--- src/rtl/thunderbird_seq_pkg.sv ---
// Shared types and helpers for the thunderbird_seq tail-light sequencer.
// The lamp count is a module parameter, so thermo() returns a wide code that callers truncate.
package thunderbird_pkg;

  typedef enum logic [1:0] {IDLE, LEFT, RIGHT, HAZ_ON} tb_state_t;

  localparam int unsigned MAX_LAMPS = 32;

  // Thermometer code with the k least significant bits set.
  function automatic logic [MAX_LAMPS-1:0] thermo(input int unsigned k);
    logic [MAX_LAMPS-1:0] t;
    t = '0;
    for (int unsigned i = 0; i < MAX_LAMPS; i++) begin
      if (i < k) begin
        t[i] = 1'b1;
      end else begin
        t[i] = 1'b0;
      end
    end
    return t;
  endfunction

endpackage

--- src/rtl/thunderbird_seq_tick_gen.sv ---
// Free-running prescaler for thunderbird_seq.
// tick marks the last cycle of every PRESCALE-cycle step.
module tick_gen #(
  parameter int PRESCALE = 1
) (
  input  logic clk,
  input  logic reset,
  output logic tick
);

  localparam int CW = (PRESCALE > 1) ? $clog2(PRESCALE) : 1;
  localparam logic [CW-1:0] CNT_LAST = CW'(PRESCALE - 1);

  logic [CW-1:0] count_q;
  logic [CW-1:0] count_d;

  // Next count: wrap to zero on the last cycle of the step.
  always_comb begin
    count_d = count_q;
    tick = (count_q == CNT_LAST);
    if (tick) begin
      count_d = '0;
    end else begin
      count_d = count_q + CW'(1);
    end
  end

  // Count register.
  always_ff @(posedge clk) begin
    if (reset) begin
      count_q <= '0;
    end else begin
      count_q <= count_d;
    end
  end

endmodule

--- src/rtl/thunderbird_seq.sv ---
// Thunderbird tail-light sequencer: LAMPS lamps per side, one step per PRESCALE clocks,
// with a hazard mode that overrides and aborts a turn sequence.
module thunderbird_seq
  import thunderbird_pkg::*;
#(
  parameter int LAMPS    = 3,
  parameter int PRESCALE = 1
) (
  input  logic             clk,
  input  logic             reset,
  input  logic             left,
  input  logic             right,
  input  logic             hazard,
  output logic [LAMPS-1:0] l_lamps,
  output logic [LAMPS-1:0] r_lamps,
  output logic             busy
);

  localparam int SW = $clog2(LAMPS + 1);
  localparam logic [SW-1:0] STEP_ONE  = SW'(1);
  localparam logic [SW-1:0] STEP_LAST = SW'(LAMPS);

  logic tick;

  tb_state_t        state_q, state_d;
  logic [SW-1:0]    step_q, step_d;
  logic [LAMPS-1:0] l_lamps_q, l_lamps_d;
  logic [LAMPS-1:0] r_lamps_q, r_lamps_d;
  logic             busy_q, busy_d;
  logic [LAMPS-1:0] therm_s;

  tick_gen #(.PRESCALE(PRESCALE)) u_tick_gen (
    .clk   (clk),
    .reset (reset),
    .tick  (tick)
  );

  // Next-state logic; state and step only advance on tick.
  always_comb begin
    state_d = state_q;
    step_d  = step_q;
    if (tick) begin
      case (state_q)
        IDLE: begin
          if (hazard || (left && right)) begin
            state_d = HAZ_ON;
            step_d  = '0;
          end else if (left) begin
            state_d = LEFT;
            step_d  = STEP_ONE;
          end else if (right) begin
            state_d = RIGHT;
            step_d  = STEP_ONE;
          end else begin
            state_d = IDLE;
            step_d  = '0;
          end
        end
        LEFT, RIGHT: begin
          if (hazard) begin
            state_d = HAZ_ON;
            step_d  = '0;
          end else if (step_q < STEP_LAST) begin
            step_d = step_q + STEP_ONE;
          end else begin
            state_d = IDLE;
            step_d  = '0;
          end
        end
        HAZ_ON: begin
          state_d = IDLE;
          step_d  = '0;
        end
        default: begin
          state_d = IDLE;
          step_d  = '0;
        end
      endcase
    end else begin
      state_d = state_q;
      step_d  = step_q;
    end
  end

  // Lamp decode from the next state so the outputs can be registered without extra latency.
  always_comb begin
    l_lamps_d = '0;
    r_lamps_d = '0;
    therm_s   = LAMPS'(thermo(32'(step_d)));
    busy_d    = (state_d != IDLE);
    case (state_d)
      LEFT:    l_lamps_d = therm_s;
      RIGHT:   r_lamps_d = therm_s;
      HAZ_ON: begin
        l_lamps_d = '1;
        r_lamps_d = '1;
      end
      default: begin
        l_lamps_d = '0;
        r_lamps_d = '0;
      end
    endcase
  end

  // State, step and output registers.
  always_ff @(posedge clk) begin
    if (reset) begin
      state_q   <= IDLE;
      step_q    <= '0;
      l_lamps_q <= '0;
      r_lamps_q <= '0;
      busy_q    <= 1'b0;
    end else begin
      state_q   <= state_d;
      step_q    <= step_d;
      l_lamps_q <= l_lamps_d;
      r_lamps_q <= r_lamps_d;
      busy_q    <= busy_d;
    end
  end

  assign l_lamps = l_lamps_q;
  assign r_lamps = r_lamps_q;
  assign busy    = busy_q;

endmodule
--- config.mk ---
export PLATFORM = asap7
export DESIGN_NAME = thunderbird_seq
export DESIGN_NICKNAME = d
export VERILOG_FILES = /design/src/rtl/thunderbird_seq_pkg.sv /design/src/rtl/thunderbird_seq_tick_gen.sv /design/src/rtl/thunderbird_seq.sv
export SDC_FILE = /design/constraint.sdc
export NUM_CORES = 1
export LEC_CHECK = 0
export ABC_CLOCK_PERIOD_IN_PS = 244
export BUFFER_PORTS_ARGS = -buffer_cell BUFx2_ASAP7_75t_R
export CAP_MARGIN = 0
export CORE_AREA = 1 1 5.1 5.3
export CORNER = TC
export DETAILED_ROUTE_END_ITERATION = 6
export DIE_AREA = 0 0 6.1 6.3
export PLACE_DENSITY = 0.82
export SKIP_CTS_REPAIR_TIMING = 1
export SLEW_MARGIN = 25
export SYNTH_ARGS = -nofsm -noshare
export SYNTH_HDL_FRONTEND = slang
export SYNTH_HIERARCHICAL = 1
export SYNTH_MINIMUM_KEEP_SIZE = 0
export SYNTH_SLANG_ARGS = --single-unit
--- constraint.sdc ---
# times in ps, capacitances in fF
create_clock -name clk -period 244 [get_ports clk]
set_input_delay 48.8 -clock clk [delete_from_list [all_inputs] [get_ports clk]]
set_output_delay 48.8 -clock clk [all_outputs]
set_load 3 [all_outputs]
==> results of run 1 <==
[metal layers]
metal	up-vias	wire, um	global-route usage, %
M6	0	0	0
M3	24	53	7.57
M7	-	0	0
M1	226	-	-
M2	268	44	7.53
M4	6	10	2.52
M5	0	6	2.72
[power by group through the flow]
stage / registers (uW) / clock network, uW / logic (uW)
after global placement: 68.5 / 0 / 28.7
final: 66.2 / 39.6 / 28.8
after detailed placement: 68.6 / 0 / 28.9
after CTS: 66.2 / 39.9 / 29.1
after global routing: 66.5 / 41.6 / 30.2
after floorplan: 68.4 / 0 / 21.9
[cell usage in the layout (no fill, tap or decap)]
cell type and instances:
BUFx2 14, BUFx4f 1, XOR2x2 2, OA211x2 1, DFFHQNx1 12, AOI211x1 1, AND3x1 1, TIELOx1 1
BUFx3 3, AND5x1 1, AND4x1 1, INVx1 12, AOI21x1 1, OA21x2 7, AO21x1 4, NOR2x1 3
OR3x2 1, NAND2x1 1, OR2x2 1, OR4x1 2, AND2x2 3, OR3x1 1, AND2x4 3
[flip-flops by register name, summed over array words and instances, names as in the netlist]
register            flops
u_tick_gen/count_q      1
step_q                  2
state_q                 2
busy                    1
l_lamps                 3
r_lamps                 3
[synth_stat cells (all sizes together)]
master  count  area share, %
DFFHQN     12             45
OA211       1            1.5
AND2        6            9.0
BUF         1            1.1
TIELO       1           0.56
AOI211      1            2.2
OR3         2            2.4
OR4         2            2.6
AND3        1            1.1
AO21        4            4.5
OA21        7            9.2
AOI21       1            1.5
NAND2       1            1.1
INV        12            6.7
XOR2        2            4.1
NOR2        3            3.4
AND5        1            1.5
OR2         1            1.1
AND4        1            1.3
[final timing paths]
path | start | to | slack (ps) | cells after the start
hold reg to reg | state_q[1] | l_lamps[1] | 114 | 3
setup / recovery | u_tick_gen/count_q | r_lamps[0] | 19 | 5
hold / removal | reset | busy | 40 | 3
setup reg to reg | u_tick_gen/count_q | r_lamps[0] | 19 | 5
[metrics by stage]
stage	cell area (sq um)	hold slack, ps	instances	utilization [%]	total power [uW]
floorplan	7.79	67.4	60	-	90.4
global placement	9.64	87.3	103	58.8	97.2
detailed placement	9.64	87.0	103	58.8	97.5
CTS	9.97	39.5	107	60.8	135
global route	9.97	39.5	107	60.8	138
finish	9.97	39.9	107	60.8	135
[critical path: stages, from the launching register on]
cell and delay (ps):
DFFHQNx1 82, INVx1 23, AO21x1 26, OA21x2 30
OR4x1 42, AND2x4 20
[layout make-up]
type	instances	area (sq um)
tap	30	0.875
tie	1	0.0437
clock buffer	4	0.335
timing repair buffer	14	1.06
sequential	12	3.50
fill	84	6.43
inverter	12	0.525
multi-input combinational	34	3.63
[cells by family (layout without fill, tap and decap cells)]
group / after synthesis / in the layout
and+or+nand+nor: 18 / 18
buffers and inverters: 13 / 30
xor gates and xnor gates: 2 / 2
DFF: 12 / 12
other: 1 / 1
AOI/OAI and AO/OA: 14 / 14
==> key figures, run 1 <==
Run status
  – Run status: finished, final reports clean

Timing
  – Max Slew Vio Count: 0
  – Clock Skew: 2.77 ps
  – Maximum clock frequency: 4440 MHz
  – Min Tclk post-route: 225 ps
  – RSZ-0062 raised after global routing: no
  – Tcrit/Tclk final: 92.2%
  – Rel. slew slack: 78.4%
  – Final hold vios: 0
  – Worst slew pin tran: 69.2 ps
  – Setup slack after layout: 19.0 ps
  – Final setup vio count: 0
  – TNS Setup: 0 ps

Pwr
  – Clock power share: 29.4%
  – Internal Power: 98.9 uW
  – Sw Ratio: 26.6%
  – Leakage: 0.00856 uW
  – PD cells: 13500 mW/mm^2
  – Peak supply drop: 3.43 mV
  – Switch Pwr: 35.8 uW
  – Comb pwr share: 21.4%
  – Sequential Power Share: 49.2%

Yosys
  – Sequential area share after synthesis: 44.9%
  – Yosys cell types: 21
  – Complex-gate fraction of the synthesized area: 18.9%
  – Avg Cell Area, Syn: 0.130 sq um
  – Largest family of logic cells by synthesized area: simple AND/OR/NAND/NOR gates
  – Post-Syn Nets: 65
  – Post-synthesis adder-cell area fraction: 0%
  – Simple-gate share of the synthesized area: 23.6%
  – Xor/xnor share of the synthesized area: 4.12%
  – Gate Count Post-Synth: 60
  – Flops & latches, synth: 12
  – Yosys warning count: 33
  – Post-synthesis cell area: 7.79 sq um

Finish
  – Area Overhead vs Synth: 28.1%
  – Ant. Diodes: 0
  – Share of cells above drive strength 1: 46.8%
  – Final net count: 83

Placed design
  – GPL Wtd Cong: 0.458
  – Final HPWL from detailed placement: 94.7 um
  – PortBufs: 11
  – Pre-CTS setup slack: 19.1 ps

CTS
  – CTS clk-pin slew, worst paths: 24 ps
  – Number of CTS-inserted buffers: 3
  – Sink Count: 12
  – Root Buffer: BUFx2
  – H-tree depth: 1
  – CTS Buffer Depth: 2
  – Clk Latency, worst-skew pair: 41 ps
  – CTS tree: done

Worst setup path
  – Worst-path maximum fanout: 8
  – Critical path class: flop to flop
  – Crit path launch type: flop
  – Crit path DAT: 266 ps
  – Crit. End Element: flop
  – Worst path required time: 285 ps

Route
  – Drt via density: 4.90
  – Routed WL: 114 um
  – DRT iter0 DRCs: 2
  – Post-DR wirelength/cell: 1.07 um
  – DRC: 0
  – Via count: 524
  – Antenna-violating nets left: 0
  – Detailed Routing Iterations Pass 1: 2

Job
  – Max-Cap Viols: 0

Floorplan
  – Die Ht: 6.30 um
  – I/O pin count: 12
  – # rows: 15
  – Die width: 6.10 um
  – Initial Utilization: 47.5%
  – Die area: 38.4 sq um
  – Core area: 16.4 sq um

Worst hold path
  – HP Class: input port to flop

Global routing
  – Vias in the first global route: 506
  – GRT overflow: 0
  – Gr usage total: 4.10%
  – Pin count of the biggest net entering global routing: 9
  – First-pass GRT wire length: 195 um
Power figures use the tool's default switching activity.
==> inputs of run 2 (changes only) <==
--- a/config.mk
+++ b/config.mk
@@ -8,11 +8,14 @@
 export ABC_CLOCK_PERIOD_IN_PS = 244
 export BUFFER_PORTS_ARGS = -buffer_cell BUFx2_ASAP7_75t_R
 export CAP_MARGIN = 0
-export CORE_AREA = 1 1 5.1 5.3
+export CELL_PAD_IN_SITES_DETAIL_PLACEMENT = 2
+export CELL_PAD_IN_SITES_GLOBAL_PLACEMENT = 2
+export CORE_MARGIN = 1
+export CORE_UTILIZATION = 33
 export CORNER = TC
+export CTS_CLUSTER_SIZE = 12
 export DETAILED_ROUTE_END_ITERATION = 6
-export DIE_AREA = 0 0 6.1 6.3
-export PLACE_DENSITY = 0.82
+export PLACE_DENSITY = 0.87
 export SKIP_CTS_REPAIR_TIMING = 1
 export SLEW_MARGIN = 25
 export SYNTH_ARGS = -nofsm -noshare
==> key figures, run 2 (synthesis results as in run 1) <==
Finish
  – Most frequent cells in the layout: BUFx2, INVx1, DFFHQNx1
  – Area of the multi-input gates: 3.63 sq um
  – Final instance area: 10.1 sq um
  – Ant. Diodes: 0
  – Fill cells: 149
  – Area Overhead vs Synth: 29.6%
  – Final net count: 83
  – Register Area: 3.50 sq um
  – Share of cells above drive strength 1: 46.8%
  – Commonest non-fill, non-tap cell in the layout: BUFx2

Timing
  – Min Tclk post-route: 227 ps
  – Worst slew pin tran: 70.3 ps
  – Clock Skew: 2.58 ps
  – Max Slew Vio Count: 0
  – Maximum clock frequency: 4400 MHz
  – TNS Setup: 0 ps
  – Final hold vios: 0
  – Hold WS: 40.6 ps
  – RSZ-0062 raised after global routing: no
  – Final setup vio count: 0
  – Rel. slew slack: 78.0%
  – Tcrit/Tclk final: 93.1%
  – Setup slack after layout: 16.9 ps

Pwr
  – Comb pwr share: 21.5%
  – Peak supply drop: 3.15 mV
  – Sequential Power Share: 49.1%
  – PD cells: 13400 mW/mm^2
  – Switch Pwr: 36.3 uW
  – Sw Ratio: 26.8%
  – Clock power share: 29.5%
  – Internal Power: 98.9 uW
  – Leakage: 0.00856 uW

Placed design
  – Final HPWL from detailed placement: 115 um
  – Area post-placement: 9.75 sq um
  – GPL Wtd Cong: 0.461
  – Pre-CTS setup slack: 18.4 ps
  – PortBufs: 11

Worst setup path
  – Slowest cell on crit path: DFFHQNx1
  – Largest delay share family, worst path: flip-flops
  – Crit. End Element: flop
  – WP buf/inv: 1
  – Worst-path maximum fanout: 8
  – Critical path class: flop to flop
  – Crit path DAT: 266 ps
  – Crit path cell chain: INVx1, AO21x1, OA21x2, OR4x1, AND2x4
  – Crit path launch type: flop
  – Delay of the slowest cell on the worst path: 82 ps
  – Worst path required time: 283 ps

Floorplan
  – Die area: 47.0 sq um
  – Core area: 22.1 sq um
  – Initial Utilization: 35.3%
  – Die width: 6.86 um
  – Die Ht: 6.86 um
  – # rows: 17
  – I/O pin count: 12

CTS
  – Root Buffer: BUFx2
  – CTS Buffer Depth: 2
  – H-tree depth: 1
  – Sink Count: 12
  – Clk Latency, worst-skew pair: 41 ps
  – CTS tree: done
  – CTS clk-pin slew, worst paths: 23 ps
  – Number of CTS-inserted buffers: 3

Worst hold path
  – HP Class: input port to flop

Route
  – DRC: 0
  – Post-DR wirelength/cell: 1.20 um
  – Routed WL: 133 um
  – Antenna-violating nets left: 0
  – Via count: 516
  – DRT iter0 DRCs: 13
  – Detailed Routing Iterations Pass 1: 2
  – Drt via density: 4.65

Global routing
  – Pin count of the biggest net entering global routing: 9
  – Vias in the first global route: 569
  – GRT overflow: 0
  – Gr usage total: 3.95%
  – First-pass GRT wire length: 238 um

Run status
  – Run status: finished, final reports clean

Job
  – Max-Cap Viols: 0
run 2: cell counts in the layout (fill, tap and decap cells not counted):
Identical to the previous run, type by type.
run 2: worst paths after layout:
check	from	endpoint	slack [ps]	depth (start not counted)
hold reg to reg	state_q[1]	l_lamps[2]	113	3
setup / recovery	u_tick_gen/count_q	r_lamps[0]	17	5
setup reg to reg	u_tick_gen/count_q	r_lamps[0]	17	5
hold / removal	reset	busy	41	3
run 2: stage by stage:
step	power (uW)	util, %	instances
after floorplan	90.4	-	60
after global placement	97.5	44.2	107
after detailed placement	98.0	44.2	107
after CTS	136	45.7	111
after global routing	140	45.7	111
final	135	45.7	111
run 2: area by class of cell:
type / count / share of cell area, %
Tap cell: 34 / 9.83
Inverter: 12 / 5.20
Multi-Input combinational cell: 34 / 36.0
Tie cell: 1 / 0.434
Clock buffer: 4 / 3.32
Timing Repair Buffer: 14 / 10.5
Sequential cell: 12 / 34.7
run 2: power by group through the flow:
stage               sequential, uW  clock (uW)  combinational, uW
finish                        66.3        39.8               29.0
floorplan                     68.4           0               21.9
detailed placement            68.7           0               29.3
global placement              68.6           0               28.9
global route                  66.6        42.4               30.6
CTS                           66.4        40.3               29.4
run 2: worst min-delay path, cell delays in order:
cell    delay (ps)
BUFx2           13
INVx1           14
OA21x2          21
run 2: layer usage:
layer	wire length [um]	up-vias	global-route usage (%)	share of wire, %
M1	-	226	-	-
M2	52	262	7.04	39
M3	67	17	8.19	50
M4	7	11	2.32	5.3
M5	6	0	1.75	4.5
M6	0	0	0	0
M7	0	-	0	0
